$ cat src/rtl/auth_pkg.sv
// Shared types and defaults for the authentication session controller.
// AUTH_LOCKOUT_EN adds the LOCKED state to the state encoding.
package auth_pkg;

  localparam int unsigned ID_W             = 3;
  localparam int unsigned TIMER_W          = 16;
  localparam int unsigned FAIL_W           = 2;
  localparam int unsigned DEF_MAX_TRIES    = 3;
  localparam int unsigned DEF_LOCK_CYCLES  = 1000;
  localparam int unsigned DEF_IDLE_TIMEOUT = 5000;

`ifdef AUTH_LOCKOUT_EN
  typedef enum logic [1:0] {
    ST_ID_WAIT   = 2'd0,
    ST_PSWD_WAIT = 2'd1,
    ST_SESSION   = 2'd2,
    ST_LOCKED    = 2'd3
  } state_e;
`else
  typedef enum logic [1:0] {
    ST_ID_WAIT   = 2'd0,
    ST_PSWD_WAIT = 2'd1,
    ST_SESSION   = 2'd2
  } state_e;
`endif

endpackage

$ cat src/rtl/auth_session_ctrl_if.sv
// Handshake bundle between the ID/password stages, game control and the
// session controller. The master drives the request strobes, the slave
// (controller) drives the session status.
interface auth_session_ctrl_if;
  import auth_pkg::*;

  logic              matchedID;
  logic [ID_W-1:0]   ID_internal_from_ID;
  logic              pswd_ok;
  logic              pswd_fail;
  logic              UserLoad;
  logic              logout_from_gamectrl;

  logic              id_enable;
  logic              pswd_enable;
  logic [ID_W-1:0]   PlayerID_internal;
  logic              LoggedIn;
  logic              logout;
  logic              locked;
  logic [FAIL_W-1:0] fail_count;

  modport master (
    output matchedID, ID_internal_from_ID, pswd_ok, pswd_fail, UserLoad,
           logout_from_gamectrl,
    input  id_enable, pswd_enable, PlayerID_internal, LoggedIn, logout,
           locked, fail_count
  );

  modport slave (
    input  matchedID, ID_internal_from_ID, pswd_ok, pswd_fail, UserLoad,
           logout_from_gamectrl,
    output id_enable, pswd_enable, PlayerID_internal, LoggedIn, logout,
           locked, fail_count
  );

endinterface

$ cat src/rtl/auth_timer.sv
// Loadable down-counter shared by idle and lockout timing. zero_o flags the
// edge on which the count reaches zero, so a load of N expires exactly N
// cycles later; a load in the same cycle suppresses the flag.
module auth_timer
  import auth_pkg::*;
(
  input  logic               clk,
  input  logic               rst,
  input  logic               load_i,
  input  logic [TIMER_W-1:0] load_val_i,
  output logic               zero_o
);

  logic [TIMER_W-1:0] cnt_q;

  // Load has priority; otherwise count down and hold at zero.
  always_ff @(posedge clk) begin
    if (rst) begin
      cnt_q <= '0;
    end else if (load_i) begin
      cnt_q <= load_val_i;
    end else if (cnt_q != '0) begin
      cnt_q <= cnt_q - TIMER_W'(1);
    end
  end

  assign zero_o = !load_i && (cnt_q == TIMER_W'(1));

endmodule

$ cat src/rtl/auth_session_ctrl.sv
// Login session controller: ID entry, password check with failure counting,
// idle timeout and optional lockout (enabled by defining AUTH_LOCKOUT_EN).
module auth_session_ctrl
  import auth_pkg::*;
#(
  parameter int unsigned MAX_TRIES    = DEF_MAX_TRIES,
  parameter int unsigned LOCK_CYCLES  = DEF_LOCK_CYCLES,
  parameter int unsigned IDLE_TIMEOUT = DEF_IDLE_TIMEOUT
) (
  input  logic                clk,
  input  logic                rst,
  auth_session_ctrl_if.slave  bus
);

  localparam logic [TIMER_W-1:0] IDLE_VAL = TIMER_W'(IDLE_TIMEOUT);
`ifdef AUTH_LOCKOUT_EN
  localparam logic [TIMER_W-1:0] LOCK_VAL = TIMER_W'(LOCK_CYCLES);
`endif

  state_e            state_q;
  logic [ID_W-1:0]   player_id_q;
  logic              logged_in_q;
  logic              logout_q;
  logic [FAIL_W-1:0] fail_count_q;
  logic              id_enable_q;
  logic              pswd_enable_q;
`ifdef AUTH_LOCKOUT_EN
  logic              locked_q;
`endif

  logic               fail_c;
  logic               ok_c;
  logic [FAIL_W-1:0]  fail_next_c;
  logic               fail_max_c;
  logic               tmr_load_c;
  logic [TIMER_W-1:0] tmr_val_c;
  logic               tmr_zero_c;

  // A simultaneous ok/fail counts as a failure.
  assign fail_c      = bus.pswd_fail;
  assign ok_c        = bus.pswd_ok && !bus.pswd_fail;
  assign fail_next_c = fail_count_q + FAIL_W'(1);
  assign fail_max_c  = (fail_next_c == FAIL_W'(MAX_TRIES));

  // Timer reloads on state entry and on user activity in the active states.
  always_comb begin
    tmr_load_c = 1'b0;
    tmr_val_c  = IDLE_VAL;
    case (state_q)
      ST_ID_WAIT: begin
        if (bus.matchedID) tmr_load_c = 1'b1;
      end
      ST_PSWD_WAIT: begin
        if (fail_c && fail_max_c) begin
`ifdef AUTH_LOCKOUT_EN
          tmr_load_c = 1'b1;
          tmr_val_c  = LOCK_VAL;
`endif
        end else if (ok_c || bus.UserLoad) begin
          tmr_load_c = 1'b1;
        end
      end
      ST_SESSION: begin
        if (bus.UserLoad) tmr_load_c = 1'b1;
      end
      default: ;
    endcase
  end

  auth_timer u_timer (
    .clk        (clk),
    .rst        (rst),
    .load_i     (tmr_load_c),
    .load_val_i (tmr_val_c),
    .zero_o     (tmr_zero_c)
  );

  // Session FSM with all status outputs registered alongside the state.
  always_ff @(posedge clk) begin
    if (rst) begin
      state_q       <= ST_ID_WAIT;
      player_id_q   <= '0;
      logged_in_q   <= 1'b0;
      logout_q      <= 1'b0;
      fail_count_q  <= '0;
      id_enable_q   <= 1'b1;
      pswd_enable_q <= 1'b0;
`ifdef AUTH_LOCKOUT_EN
      locked_q      <= 1'b0;
`endif
    end else begin
      logout_q <= 1'b0;
      case (state_q)
        ST_ID_WAIT: begin
          if (bus.matchedID) begin
            state_q       <= ST_PSWD_WAIT;
            player_id_q   <= bus.ID_internal_from_ID;
            id_enable_q   <= 1'b0;
            pswd_enable_q <= 1'b1;
          end
        end
        ST_PSWD_WAIT: begin
          if (fail_c && fail_max_c) begin
            pswd_enable_q <= 1'b0;
            player_id_q   <= '0;
`ifdef AUTH_LOCKOUT_EN
            state_q       <= ST_LOCKED;
            fail_count_q  <= fail_next_c;
            locked_q      <= 1'b1;
`else
            state_q       <= ST_ID_WAIT;
            fail_count_q  <= '0;
            logout_q      <= 1'b1;
            id_enable_q   <= 1'b1;
`endif
          end else if (ok_c) begin
            state_q       <= ST_SESSION;
            fail_count_q  <= '0;
            logged_in_q   <= 1'b1;
            pswd_enable_q <= 1'b0;
          end else begin
            if (fail_c) fail_count_q <= fail_next_c;
            // Abandoned password entry: drop the attempt but keep the count.
            if (tmr_zero_c) begin
              state_q       <= ST_ID_WAIT;
              player_id_q   <= '0;
              logout_q      <= 1'b1;
              id_enable_q   <= 1'b1;
              pswd_enable_q <= 1'b0;
            end
          end
        end
        ST_SESSION: begin
          if (bus.logout_from_gamectrl || tmr_zero_c) begin
            state_q     <= ST_ID_WAIT;
            player_id_q <= '0;
            logged_in_q <= 1'b0;
            logout_q    <= 1'b1;
            id_enable_q <= 1'b1;
          end
        end
`ifdef AUTH_LOCKOUT_EN
        ST_LOCKED: begin
          if (tmr_zero_c) begin
            state_q      <= ST_ID_WAIT;
            fail_count_q <= '0;
            locked_q     <= 1'b0;
            id_enable_q  <= 1'b1;
          end
        end
`endif
        default: begin
          state_q       <= ST_ID_WAIT;
          player_id_q   <= '0;
          logged_in_q   <= 1'b0;
          id_enable_q   <= 1'b1;
          pswd_enable_q <= 1'b0;
        end
      endcase
    end
  end

  assign bus.id_enable         = id_enable_q;
  assign bus.pswd_enable       = pswd_enable_q;
  assign bus.PlayerID_internal = player_id_q;
  assign bus.LoggedIn          = logged_in_q;
  assign bus.logout            = logout_q;
  assign bus.fail_count        = fail_count_q;
`ifdef AUTH_LOCKOUT_EN
  assign bus.locked            = locked_q;
`else
  assign bus.locked            = 1'b0;
`endif

endmodule

$ cat src/flat_wrapper.sv
// flat-port wrapper written by rule: the top's interface ports become plain ports
module auth_session_ctrl_flat import auth_pkg::*;
#(
  parameter int unsigned MAX_TRIES    = DEF_MAX_TRIES,
  parameter int unsigned LOCK_CYCLES  = DEF_LOCK_CYCLES,
  parameter int unsigned IDLE_TIMEOUT = DEF_IDLE_TIMEOUT
)
  (clk, rst, bus_matchedID, bus_ID_internal_from_ID, bus_pswd_ok, bus_pswd_fail, bus_UserLoad, bus_logout_from_gamectrl, bus_id_enable, bus_pswd_enable, bus_PlayerID_internal, bus_LoggedIn, bus_logout, bus_locked, bus_fail_count);
  auth_session_ctrl_if bus_i ();
  input  logic clk;
  input  logic rst;
  input wire logic [$bits(bus_i.matchedID)-1:0] bus_matchedID;
  input wire logic [$bits(bus_i.ID_internal_from_ID)-1:0] bus_ID_internal_from_ID;
  input wire logic [$bits(bus_i.pswd_ok)-1:0] bus_pswd_ok;
  input wire logic [$bits(bus_i.pswd_fail)-1:0] bus_pswd_fail;
  input wire logic [$bits(bus_i.UserLoad)-1:0] bus_UserLoad;
  input wire logic [$bits(bus_i.logout_from_gamectrl)-1:0] bus_logout_from_gamectrl;
  output wire logic [$bits(bus_i.id_enable)-1:0] bus_id_enable;
  output wire logic [$bits(bus_i.pswd_enable)-1:0] bus_pswd_enable;
  output wire logic [$bits(bus_i.PlayerID_internal)-1:0] bus_PlayerID_internal;
  output wire logic [$bits(bus_i.LoggedIn)-1:0] bus_LoggedIn;
  output wire logic [$bits(bus_i.logout)-1:0] bus_logout;
  output wire logic [$bits(bus_i.locked)-1:0] bus_locked;
  output wire logic [$bits(bus_i.fail_count)-1:0] bus_fail_count;
  assign bus_i.matchedID = bus_matchedID;
  assign bus_i.ID_internal_from_ID = bus_ID_internal_from_ID;
  assign bus_i.pswd_ok = bus_pswd_ok;
  assign bus_i.pswd_fail = bus_pswd_fail;
  assign bus_i.UserLoad = bus_UserLoad;
  assign bus_i.logout_from_gamectrl = bus_logout_from_gamectrl;
  assign bus_id_enable = bus_i.id_enable;
  assign bus_pswd_enable = bus_i.pswd_enable;
  assign bus_PlayerID_internal = bus_i.PlayerID_internal;
  assign bus_LoggedIn = bus_i.LoggedIn;
  assign bus_logout = bus_i.logout;
  assign bus_locked = bus_i.locked;
  assign bus_fail_count = bus_i.fail_count;
  auth_session_ctrl #(.MAX_TRIES(MAX_TRIES), .LOCK_CYCLES(LOCK_CYCLES), .IDLE_TIMEOUT(IDLE_TIMEOUT)) u_core (.clk(clk), .rst(rst), .bus(bus_i));
endmodule
$ cat config.mk
export PLATFORM = ihp-sg13g2
export DESIGN_NAME = auth_session_ctrl_flat
export DESIGN_NICKNAME = d
export VERILOG_FILES = /design/src/rtl/auth_pkg.sv /design/src/rtl/auth_session_ctrl_if.sv /design/src/rtl/auth_timer.sv /design/src/rtl/auth_session_ctrl.sv /design/src/flat_wrapper.sv
export SDC_FILE = /design/constraint.sdc
export NUM_CORES = 1
export LEC_CHECK = 0
export BUFFER_PORTS_ARGS = -buffer_cell sg13g2_buf_2
export CORE_MARGIN = 17
export CORE_UTILIZATION = 27
export DETAILED_ROUTE_END_ITERATION = 10
export SLEW_MARGIN = 20
export SYNTH_ARGS = -nofsm -noshare
export SYNTH_HDL_FRONTEND = slang
export SYNTH_SLANG_ARGS = --single-unit
$ cat constraint.sdc
create_clock -name clk -period 3.6 [get_ports clk]
set_clock_uncertainty 0.1 [all_clocks]
set_input_delay 0.54 -clock clk [delete_from_list [all_inputs] [get_ports clk]]
set_output_delay 0.54 -clock clk [all_outputs]
set_load 0.01 [all_outputs]
# == Yosys cells after proc, flatten, opt, wreduce, memory -nomap -nowiden ==
# Index checks and enable logic that the tools add are counted.
# op_classes
add_sub_neg,2
n_eq_ne,11
mux,42
bitwise,2
reduce_logical,17
# ops
operator,n
13-bit 2-to-1 mux,2
1-bit 2-to-1 mux,20
16-bit by 1-bit equality test with 1-bit output (second input constant),1
2-bit 2-to-1 mux,8
16-bit nonzero test,1
16-bit by 1-bit subtractor with 16-bit output (second input constant),1
3-bit 2-to-1 mux,5
1-bit one-hot mux with 3 select lines,4
3-bit one-hot mux with 3 select lines,1
4-bit AND reduction,2
2-bit one-hot mux with 3 select lines,1
3-bit AND reduction,2
2-bit equality test (second input constant),2
2-bit by 1-bit inequality test with 1-bit output (second input constant),2
2-bit inequality test (second input constant),2
4-bit by 1-bit inequality test with 1-bit output (second input constant),1
1-bit logical AND,3
3-bit by 1-bit inequality test with 1-bit output (second input constant),1
3-bit inequality test (second input constant),1
3-bit nonzero test,1
2-bit by 1-bit adder with 2-bit output (second input constant),1
2-bit by 1-bit equality test with 1-bit output (second input constant),1
1-bit zero test,2
2-bit zero test,1
other kinds (6),8
# word_totals
reg_bits,27
inputBits,10
out_inout_bits,10
wordCells,83

# == Logic depth before layout (Yosys ltp) ==
# Gate-level depths: netlist (run 1).
# logic_depth
word_depth,12
depth_mapped,7
ltp_nobuf,5

# == Modules after synthesis ==
# From an unflattened synthesis (run 1), not the netlist that was laid out.
# hier_totals
hier_cells,191
area_unflattened_um2,2864.7
# by_module_without_submodules
module,instances,cells_per_inst,area_each_um2,seq_area_each_um2
auth_timer,1,120,1781.7,783.8
auth_session_ctrl,1,71,1083.0,538.9

# == Worst setup path after synthesis (run 1) ==
# OpenSTA, ideal clock, no wires.
# synth_path
kind,input to register
startpoint,input port bus_pswd_fail
endpoint,register u_core.u_timer.cnt_q[15]
setup_ns,0.129
arrival_ns,1.270
required_time_ns,3.371
slack_ns,2.100
path_stages,7
n_path_buf,2
cell_sequence,nand3b_1 > nand3_1 > nand3_1 > buf_1 > or2_1 > buf_2 > nor3_1
# synth_via
elab_chain_cells,7
word_cells_on_any_way,8
classes_between,mux (3); reduce/logical (5)
# synth_lines
item,line_no,rtl
start: declaration,flat_wrapper.sv:15,input wire logic [$bits(bus_i.pswd_fail)-1:0] bus_pswd_fail;
1-bit zero test,auth_session_ctrl.sv:41,assign ok_c = bus.pswd_ok && !bus.pswd_fail;
1-bit logical AND,auth_session_ctrl.sv:41,
1-bit logical OR,auth_session_ctrl.sv:59,end else if (ok_c || bus.UserLoad) begin
1-bit 2-to-1 mux,auth_session_ctrl.sv:59,
1-bit 2-to-1 mux *,auth_session_ctrl.sv:54,if (fail_c && fail_max_c) begin
1-bit one-hot mux with 3 select lines *,auth_session_ctrl.sv:49,case (state_q)
2-bit OR reduction (no line) *,-,
end signal: assignment,auth_timer.sv:21,cnt_q <= load_val_i;
end signal: assignment,auth_timer.sv:23,cnt_q <= cnt_q - TIMER_W'(1);
end: declaration,auth_timer.sv:14,logic [TIMER_W-1:0] cnt_q;
# Mark *: on every way between the ends. The rest lies on a longest branch, timed or not.
# A chain may end at the register's enable or synchronous reset.

# == Worst setup path in the final report (run 1) ==
# layout_path
startpoint,register u_core.u_timer.cnt_q[5]
endpoint,register u_core.u_timer.cnt_q[14]
# layout_via
elab_chain_cells,1
word_cells_on_any_way,2
classes_between,add/sub (1); reduce/logical (1)
# layout_lines
item,line_no
16-bit by 1-bit subtractor with 16-bit output or 16-bit nonzero test (tied branches),"auth_timer.sv:23, auth_timer.sv:22"
# Several ways; a longest one is shown, not always the timed one.

==> results of run 1 <==
-- critical path, delay by kind of cell, from the launching register on --
| family | cells | cell delay [ns] |
|---|---|---|
| DFF | 1 | 0.23 |
| and+or+nand+nor | 4 | 0.92 |
| muxes | 1 | 0.14 |
-- final cells by class --
type	instances	area (µm²)	area share [%]
clock buffers	5	72.6	2.30
inverters	7	38.1	1.21
repair buffers	23	200	6.33
multi-input cells	136	1310	41.6
clock inverters	1	5.44	0.173
flip-flops and latches	27	1320	42.0
tie cells	28	203	6.45
-- flip-flops by register name (all words and copies together), names as in the netlist --
register and cells:
u_core.bus.pswd_enable 1, u_core.u_timer.cnt_q 16, u_core.bus.logout 1, u_core.state_q 2, u_core.bus.id_enable 1, u_core.bus.PlayerID_internal 3, u_core.bus.fail_count 2, u_core.bus.LoggedIn 1
-- cells in the final DEF (no fill, tap or decap), types with 2 or more instances in the layout --
cell type  netlist  layout
a22oi_1          6       6
tiehi            1      27
buf_1            4       5
dfrbpq_1        27      27
nand3_1          7       7
nor2_1          20      20
nand4_1          4       4
o21ai_1          8       8
and2_1           6       6
nand2_1         10      10
or2_1            4       4
nor4_1           5       5
nand2b_1        11      11
buf_2            1      18
nor2b_1         11      11
or3_1            2       2
a21oi_1         19      19
nor4_2           4       4
xnor2_1          3       3
nand3b_1         2       2
inv_1            7       8
buf_4            0       5
nor3_1          10      10
-- kinds of logic after synthesis --
family	Yosys count
AO/OA/AOI/OAI	34
XOR/XNOR	3
other	2
buffers and inverters	12
AND/OR/NAND/NOR	98
multiplexers	1
flip-flops	27
-- power by group through the flow --
stage | clock network [W] | logic [W] | registers (W)
floorplan | 0 | 0.000103 | 0.000470
global placement | 0 | 0.000135 | 0.000473
detailed placement | 0 | 0.000135 | 0.000474
CTS | 0.000121 | 0.000136 | 0.000468
global route | 0.000130 | 0.000155 | 0.000472
finish | 0.000116 | 0.000135 | 0.000468
-- stage by stage --
| step | hold WS (ns) | utilization [%] | total power, W | std cells |
|---|---|---|---|---|
| global placement | 0.200 | 31.3 | 0.000608 | 221 |
| finish | 0.212 | 32.1 | 0.000719 | 227 |
| detailed placement | 0.197 | 31.3 | 0.000609 | 221 |
| global route | 0.244 | 32.1 | 0.000757 | 227 |
| CTS | 0.214 | 32.1 | 0.000725 | 227 |
| floorplan | 0.178 | - | 0.000573 | 203 |
-- path summary, 6_finish.rpt --
| path | slack (ns) | to | cells after the start |
|---|---|---|---|
| max reg2reg | 2.10 | u_core.u_timer.cnt_q[14]$_SDFFE_PP0P_ | 5 |
| min reg2reg | 0.21 | u_core.u_timer.cnt_q[15]$_SDFFE_PP0P_ | 2 |
| min | 0.21 | u_core.u_timer.cnt_q[15]$_SDFFE_PP0P_ | 2 |
| max | 2.10 | u_core.u_timer.cnt_q[14]$_SDFFE_PP0P_ | 5 |
-- routing by layer --
metal   GRT usage (%)  vias up  wire length, µm  part of all wire [%]
Metal1              -      713                -                     -
Metal2           8.40      560             2380                    55
Metal3           5.94       10             1920                    44
Metal4              0        0               39                  0.90
Metal5              0        -                0                     0
==> qor.txt, run 1 <==
Status = completed
HPWL after DPL = 3.44 mm
Diodes inserted = 0
1st-iter DRT viols = 82
Final Slew Violations = 0
Final period utilization = 41.7%
CP required = 3.57 ns
DIE AREA = 18,100 µm²
Yosys warns = 1
Fin area = 3150 µm²
Hold WC Path Type = flop to flop
Reg clk slew, reported paths = 0.05 ns
Port Buffer Count = 18
Fin nets = 238
Finish-stage setup viols = 0
Register area share after synthesis = 48.6%
Synth-to-Final Area Change = 15.7%
Logic gate share of total power = 18.8%
PwrDens = 228 nW/µm²
Mapped Area = 2720 µm²
Largest net degree at the start of global routing = 9
Hold Vio Cnt, Final = 0
Compound-cell area share of the yosys netlist = 11.9%
Vias after detailed routing = 1,283
FILL cells = 688
RSZ-0062 raised after global routing = false
Global Route Usage Sum = 3.52%
Critical Path Start Type = flop
Core Area = 9810 µm²
CTS resizes = 0
Max Fclk = 666 MHz
Router iterations before antenna repair = 4
Post-synthesis mux area share = 0.666%
Vias in the first global route = 1,327
Sw Ratio = 22.6%
Die Y = 134 µm
Synth top area cells = dfrbpq_1, a21oi_1, nor2_1, nand2b_1, nor2b_1
Yosys top cell area share = 48.6%
Clock Path Buffers = 2
Placed cell area = 3070 µm²
Die width = 134 µm
Layout cell share with drive strength beyond 1 = 11.9%
Final WL = 4.34 mm
Period minus WS final = 1.50 ns
Antenna violations before repair = 0
Max-cap violations = 0
TAP cells = 0
Simple-Gate Fraction of Synth Area = 34.0%
Via/cell ratio = 5.65
Drc violations = 0
Initial core utilization = 27.8%
Routed WL per cell = 19.1 µm
CTS Hold Bufs = 0
Cells after synthesis = 177
Int Pwr = 0.000557 W
Worst setup margin = 2.10 ns
CTS Buf Count = 5
Clk Latency, worst-skew pair = 0.20 ns
Count leader, synth = dfrbpq_1
Syn_area_per_cell = 15.4 µm²
Routability cong. = 0.446
Max H-tree Level = 2
Maximum vdd drop = 0.00175 V
Max-fanout violation count = 0
Slowest cell on crit path = nor4_2
Commonest cells post-synth = dfrbpq_1, nor2_1, a21oi_1
First-pass GRT wire length = 7.32 mm
Flops & latches, synth = 27
XOR/XNOR Fraction of Synth Area = 1.60%
Endpoint class of the critical path = flop
Worst slew pin tran = 0.518 ns
FF-to-FF Start = u_core.u_timer.cnt_q[5]$_SDFFE_PP0P_
Slew HR = 79.4%
Max incr delay on CP = 0.32 ns
Crit path max fanout = 7
Pleak = 419 nW
Grt ovf = 0
Reg power frac = 65.0%
Sw power = 0.000162 W
FP Rows = 26
Dpl ws = 1.94 ns
Hold Startpoint = u_core.u_timer.cnt_q[15]$_SDFFE_PP0P_
Fin Setup TNS = 0 ns
Clock network fraction of total power = 16.1%
Largest family of logic cells by synthesized area = simple AND/OR/NAND/NOR gates
Synth cell types = 27
TritonCTS clock tree = done
CP Class = flop to flop
CP startpoint = u_core.u_timer.cnt_q[5]$_SDFFE_PP0P_
Clock Sinks = 27
Largest area contributor in the netlist = dfrbpq_1
Antenna-violating nets left = 0
Top FF cell, synth = dfrbpq_1
IO Count = 20
CP arrival = 1.48 ns
Cell Chain, Critical Path = nor4_2, nand3_1, or3_1, mux2_1, nor2b_1
Setup Fix Bufs, Post-CTS = 0
CTS root buf = buf_4
Note: power is estimated with default switching activity, not from simulation.
==> inputs of run 2 (changes only) <==
==> constraint.sdc (replaced) <==
create_clock -name clk -period 1.3 [get_ports clk]
set_clock_uncertainty 0.1 [all_clocks]
set_input_delay 0.195 -clock clk [delete_from_list [all_inputs] [get_ports clk]]
set_output_delay 0.195 -clock clk [all_outputs]
set_load 0.01 [all_outputs]
==> run 2 against run 1 <==
Against the previous run:
- flip-flop and latch count stayed put
- global-route usage barely moved
- highest routed layer is now Metal5
- non-clock buffer count rose by 15
- clock power increased to 2.8 times the previous value
- power grew to 2.9 times the previous value
- first-iteration DRC count increased by 12%
- via count up 6.9%
- maximum frequency rose by 25%
==> qor.txt, run 2 (synthesis results as in run 1) <==
Slew HR = 89.7% (was 79.4%)
IO Count = 20 (unchanged)
RSZ-0062 raised after global routing = true (was false)
Hold WC Path Type = input port to flop (was flop to flop)
Worst slew pin tran = 0.258 ns (was 0.518 ns)
Reg power frac = 62.8% (was 65.0%)
DIE AREA = 18,100 µm² (unchanged)
Drc violations = 0 (unchanged)
First-pass GRT wire length = 7.34 mm (was 7.32 mm)
Clock Path Buffers = 2 (unchanged)
Hold Vio Cnt, Final = 0 (unchanged)
Finish-stage setup viols = 0 (unchanged)
Sw power = 0.000480 W (was 0.000162 W)
Clock network fraction of total power = 15.8% (was 16.1%)
Most common cell after layout, fill and taps aside = tiehi
Vias after detailed routing = 1,371 (was 1,283)
CTS root buf = buf_4 (unchanged)
Worst setup margin = 0.101 ns (was 2.10 ns)
CTS Buf Count = 5 (unchanged)
Max-cap violations = 0 (unchanged)
Period minus WS final = 1.20 ns (was 1.50 ns)
Global Route Usage Sum = 3.55% (was 3.52%)
Routed WL per cell = 19.2 µm (was 19.1 µm)
Final period utilization = 92.2% (was 41.7%)
Critical Path Start Type = flop (unchanged)
Routability cong. = 0.444 (was 0.446)
Final Slew Violations = 0 (unchanged)
Die Y = 134 µm (unchanged)
Vias in the first global route = 1,321 (was 1,327)
CP bufs+invs = 1 (was 0)
Final WL = 4.65 mm (was 4.34 mm)
CTS Hold Bufs = 0 (unchanged)
Port Buffer Count = 18 (unchanged)
Antenna-violating nets left = 0 (unchanged)
1st-iter DRT viols = 92 (was 82)
PwrDens = 627 nW/µm² (was 228 nW/µm²)
Initial core utilization = 27.8% (unchanged)
Endpoint class of the critical path = flop (unchanged)
Reg clk slew, reported paths = 0.05 ns (about the same)
Via/cell ratio = 5.67 (was 5.65)
TAP cells = 0 (unchanged)
Fin Setup TNS = 0 ns (unchanged)
Max H-tree Level = 2 (unchanged)
Cell Chain, Critical Path = nor4_2, buf_2, and2_1, nand4_1, a21oi_1, nand2b_1 (was nor4_2, nand3_1, or3_1, mux2_1, nor2b_1)
Clk Latency, worst-skew pair = 0.19 ns (was 0.20 ns)
CP required = 1.27 ns (was 3.57 ns)
FP Rows = 26 (unchanged)
HPWL after DPL = 3.69 mm (was 3.44 mm)
Die width = 134 µm (unchanged)
Sw Ratio = 23.2% (was 22.6%)
Diodes inserted = 0 (unchanged)
Max-fanout violation count = 0 (unchanged)
Fin nets = 253 (was 238)
Crit path max fanout = 5 (was 7)
Worst r2r path cells = 6 (was 5)
Core Area = 9810 µm² (unchanged)
Largest net degree at the start of global routing = 9 (unchanged)
Logic gate share of total power = 21.5% (was 18.8%)
Clock Sinks = 27 (unchanged)
Critical path depth = 6 (was 5)
Dpl ws = 0.0490 ns (was 1.94 ns)
Antenna violations before repair = 0 (unchanged)
Pleak = 417 nW (was 419 nW)
Max incr delay on CP = 0.24 ns (was 0.32 ns)
Core Util, Final = 33.6% (was 32.1%)
Maximum vdd drop = 0.00372 V (was 0.00175 V)
WHS Path Cells = 3 (was 2)
Grt ovf = 0 (unchanged)
TritonCTS clock tree = done (unchanged)
Layout cell share with drive strength beyond 1 = 16.5% (was 11.9%)
Max Fclk = 834 MHz (was 666 MHz)
Router iterations before antenna repair = 4 (unchanged)
CP top delay family = simple AND/OR/NAND/NOR gates (unchanged)
Most frequent cells in the layout = tiehi, buf_2, dfrbpq_1 (was dfrbpq_1, tiehi, nor2_1)
CP arrival = 1.17 ns (was 1.48 ns)
Largest register FFs = 16 (unchanged)
Register with the most flip-flops = u_core.u_timer.cnt_q (unchanged)
Slowest cell on crit path = nor4_2 (unchanged)
Status = completed (unchanged)
Int Pwr = 0.00159 W (was 0.000557 W)
Synth-to-Final Area Change = 21.0% (was 15.7%)
CP Class = flop to flop (unchanged)
## run 2: cell count changes in the layout (fill, tap and decap cells not counted), sizes merged
cell / before / now
buf: 28 / 43
## run 2: power by group through the flow
stage | logic [W] | clock network, W | registers (W)
floorplan | 0.000284 | 0 | 0.00130
global placement | 0.000410 | 0 | 0.00130
detailed placement | 0.000412 | 0 | 0.00131
CTS | 0.000416 | 0.000338 | 0.00129
global route | 0.000496 | 0.000370 | 0.00130
finish | 0.000443 | 0.000326 | 0.00130
## run 2: cell type report
| cell class | count | area, µm² |
|---|---|---|
| Clock buffer | 5 | 72.6 |
| Clock inverter | 1 | 5.44 |
| Fill cell | 659 | 6520 |
| Inverter | 7 | 38.1 |
| Multi-Input combinational cell | 136 | 1330 |
| Sequential cell | 27 | 1330 |
| Tie cell | 28 | 203 |
| Timing Repair Buffer | 38 | 316 |
## run 2: layer usage
metal | vias up | GRT usage [%] | wire length [µm]
Metal5 | - | 0 | 15
Metal1 | 744 | - | -
Metal3 | 17 | 5.88 | 2020
Metal2 | 608 | 8.61 | 2550
Metal4 | 2 | 0 | 61
## run 2: worst paths after layout
path | slack [ns] | end | start
max reg2reg | 0.10 | u_core.bus.logout$_SDFF_PP0_ | u_core.u_timer.cnt_q[7]$_SDFFE_PP0P_
max | 0.10 | u_core.bus.logout$_SDFF_PP0_ | u_core.u_timer.cnt_q[7]$_SDFFE_PP0P_
min reg2reg | 0.21 | u_core.bus.pswd_enable$_SDFFE_PP0P_ | u_core.bus.pswd_enable$_SDFFE_PP0P_
min | 0.06 | u_core.bus.PlayerID_internal[0]$_SDFFE_PP0P_ | bus_ID_internal_from_ID[0]
## run 2: tightest hold or removal path, cell delays in order
cell	delay [ns]
buf_2	0.06
nand2_1	0.03
nand2_1	0.04
## run 2: per-stage QoR
stage,area [µm²],cells,hold WS (ns),power [W]
after floorplan,2910,203,0.178,0.00159
after global placement,3160,232,0.195,0.00171
after detailed placement,3160,232,0.197,0.00172
after CTS,3230,238,0.0564,0.00204
after global routing,3290,242,0.0519,0.00217
final,3290,242,0.0632,0.00207
## run 2: repair_timing
| item | 4_1_cts | 5_1_grt |
|---|---|---|
| setup buffers | 0 | 4 |
| resized for setup | 0 | 12 |
| endpoints found under the setup margin | 0 | 15 |
==> inputs of run 3 (changes only) <==
--- a/config.mk
+++ b/config.mk
@@ -9,6 +9,7 @@
 export CORE_MARGIN = 17
 export CORE_UTILIZATION = 27
 export DETAILED_ROUTE_END_ITERATION = 10
+export PLACE_DENSITY_LB_ADDON = 0.1
 export SLEW_MARGIN = 20
 export SYNTH_ARGS = -nofsm -noshare
 export SYNTH_HDL_FRONTEND = slang
==> run 3 against run 2 <==
Against the previous run:
- critical endpoint is now u_core.u_timer.cnt_q[13]$_SDFFE_PP0P_
- wire length rose by 8.7%
- core utilization rose by 0.78 points
- maximum frequency rose by 2.1%
- sequential power barely moved
- die area did not move
- flip-flop and latch count did not move
- cell area rose by 2.3%
- largest cell class unchanged
- setup slack improved by 0.024 ns
==> qor.txt, run 3 (synthesis results as in run 1) <==
Status = completed (unchanged)
Most frequent cells in the layout = buf_2, tiehi, dfrbpq_1 (was tiehi, buf_2, dfrbpq_1)
Port Buffer Count = 18 (unchanged)
Endpoint class of the critical path = flop (unchanged)
Routed WL per cell = 19.9 µm (was 19.2 µm)
Max H-tree Level = 2 (unchanged)
Sw power = 0.000484 W (was 0.000480 W)
CTS Hold Bufs = 0 (unchanged)
Power Total = 0.00209 W (was 0.00207 W)
Reg clk slew, reported paths = 0.05 ns (about the same)
Router iterations before antenna repair = 4 (unchanged)
TritonCTS clock tree = done (unchanged)
Die Y = 134 µm (unchanged)
Grt ovf = 0 (unchanged)
Clock Sinks = 27 (unchanged)
Final period utilization = 90.3% (was 92.2%)
Hold Startpoint = bus_ID_internal_from_ID[1] (was bus_ID_internal_from_ID[0])
Largest register FFs = 16 (unchanged)
Clock network fraction of total power = 15.7% (was 15.8%)
Placed cell area = 3220 µm² (was 3160 µm²)
Fin Setup TNS = 0 ns (unchanged)
CP startpoint = u_core.u_timer.cnt_q[6]$_SDFFE_PP0P_ (was u_core.u_timer.cnt_q[7]$_SDFFE_PP0P_)
Cell Chain, Critical Path = nor4_2, buf_2, nand3_1, buf_2, nor3_1, nand2b_1, a21oi_1 (was nor4_2, buf_2, and2_1, nand4_1, a21oi_1, nand2b_1)
PwrDens = 620 nW/µm² (was 627 nW/µm²)
Core Area = 9810 µm² (unchanged)
Largest net degree at the start of global routing = 9 (unchanged)
Period minus WS final = 1.17 ns (was 1.20 ns)
Hold Vio Cnt, Final = 0 (unchanged)
Reg power frac = 61.6% (was 62.8%)
Initial core utilization = 27.8% (unchanged)
First-pass GRT wire length = 8.16 mm (was 7.34 mm)
DIE AREA = 18,100 µm² (unchanged)
Max-fanout violation count = 0 (unchanged)
Die width = 134 µm (unchanged)
Slew HR = 90.8% (was 89.7%)
Fin area = 3370 µm² (was 3290 µm²)
Max-cap violations = 0 (unchanged)
Max incr delay on CP = 0.21 ns (was 0.24 ns)
Vias in the first global route = 1,400 (was 1,321)
CTS Buf Count = 5 (unchanged)
Fin nets = 265 (was 253)
Register with the most flip-flops = u_core.u_timer.cnt_q (unchanged)
Slowest cell on crit path = dfrbpq_1 (was nor4_2)
CP Class = flop to flop (unchanged)
Critical Path Most Common Cell = buf_2
Dpl ws = -0.0621 ns (was 0.0490 ns)
Pleak = 407 nW (was 417 nW)
CP top delay family = simple AND/OR/NAND/NOR gates (unchanged)
CTS root buf = buf_4 (unchanged)
Finish-stage setup viols = 0 (unchanged)
Sw Ratio = 23.2% (about the same)
Logic gate share of total power = 22.6% (was 21.5%)
Worst slew pin tran = 0.231 ns (was 0.258 ns)
Core Util, Final = 34.4% (was 33.6%)
Critical Path Start Type = flop (unchanged)
FP Rows = 26 (unchanged)
Vias after detailed routing = 1,347 (was 1,371)
Synth-to-Final Area Change = 23.8% (was 21.0%)
Antenna violations before repair = 0 (unchanged)
IO Count = 20 (unchanged)
Drc violations = 0 (unchanged)
Clock Path Buffers = 2 (unchanged)
Max Fclk = 851 MHz (was 834 MHz)
Clk Latency, worst-skew pair = 0.20 ns (was 0.19 ns)
Diodes inserted = 0 (unchanged)
CP required = 1.28 ns (was 1.27 ns)
TAP cells = 0 (unchanged)
Final Slew Violations = 0 (unchanged)
Layout cell share with drive strength beyond 1 = 16.1% (was 16.5%)
Global Route Usage Sum = 4.07% (was 3.55%)
Antenna-violating nets left = 0 (unchanged)
Maximum vdd drop = 0.00386 V (was 0.00372 V)
Int Pwr = 0.00160 W (was 0.00159 W)
Via/cell ratio = 5.30 (was 5.67)
Final WL = 5.05 mm (was 4.65 mm)
Worst setup margin = 0.126 ns (was 0.101 ns)
Hold WC Path Type = input port to flop (unchanged)
CP arrival = 1.15 ns (was 1.17 ns)
CP bufs+invs = 2 (was 1)
1st-iter DRT viols = 34 (was 92)
HPWL after DPL = 3.95 mm (was 3.69 mm)
Routability cong. = 0.481 (was 0.444)
FF-to-FF Start = u_core.u_timer.cnt_q[6]$_SDFFE_PP0P_ (was u_core.u_timer.cnt_q[7]$_SDFFE_PP0P_)
Crit path max fanout = 5 (unchanged)
## run 3: per-layer routing
layer   track usage (%)  routed length [µm]  vias up
Metal1                -                   -      766
Metal5                0                   0        -
Metal3             6.95                2330        2
Metal2             9.61                2690      579
Metal4                0                  23        0
## run 3: path summary, 6_finish.rpt
kind | endpoint | slack [ns] | depth (start not counted)
worst min register to register | u_core.bus.pswd_enable$_SDFFE_PP0P_ | 0.21 | 2
worst min-delay path | u_core.bus.PlayerID_internal[1]$_SDFFE_PP0P_ | 0.05 | 3
worst max-delay path | u_core.u_timer.cnt_q[13]$_SDFFE_PP0P_ | 0.13 | 7
worst max register to register | u_core.u_timer.cnt_q[13]$_SDFFE_PP0P_ | 0.13 | 7
## run 3: worst register-to-register path, delay by kind of cell (launching register included)
| family | cells | stage delay (ns) |
|---|---|---|
| AO/OA/AOI/OAI | 1 | 0.07 |
| buffers and inverters | 2 | 0.25 |
| flip-flops | 1 | 0.21 |
| AND/OR/NAND/NOR | 4 | 0.43 |
## run 3: final cells by class
type	count	area, µm²
clock inverters	1	5.44
multi-input cells	136	1310
inverters	7	39.9
tie cells	28	203
clock buffers	5	72.6
flip-flops and latches	27	1330
fillers	682	6440
repair buffers	50	412
## run 3: power groups by stage
stage / clock network, W / logic [W] / registers [W]
2_1_floorplan: 0 / 0.000284 / 0.00130
3_3_place_gp: 0 / 0.000451 / 0.00131
3_5_place_dp: 0 / 0.000446 / 0.00130
4_1_cts: 0.000345 / 0.000449 / 0.00129
5_1_grt: 0.000389 / 0.000531 / 0.00130
6_report: 0.000328 / 0.000473 / 0.00129
## run 3: what timing repair did
item	CTS	global route
gates resized for setup	0	7
setup endpoints to repair	2	19
setup buffers	1	7
pin swaps	0	4
## run 3: stage by stage
step                hold slack (ns)  cells
global route                 0.0513    254
detailed placement            0.204    240
floorplan                     0.178    203
global placement              0.200    240
finish                       0.0538    254
CTS                          0.0467    247
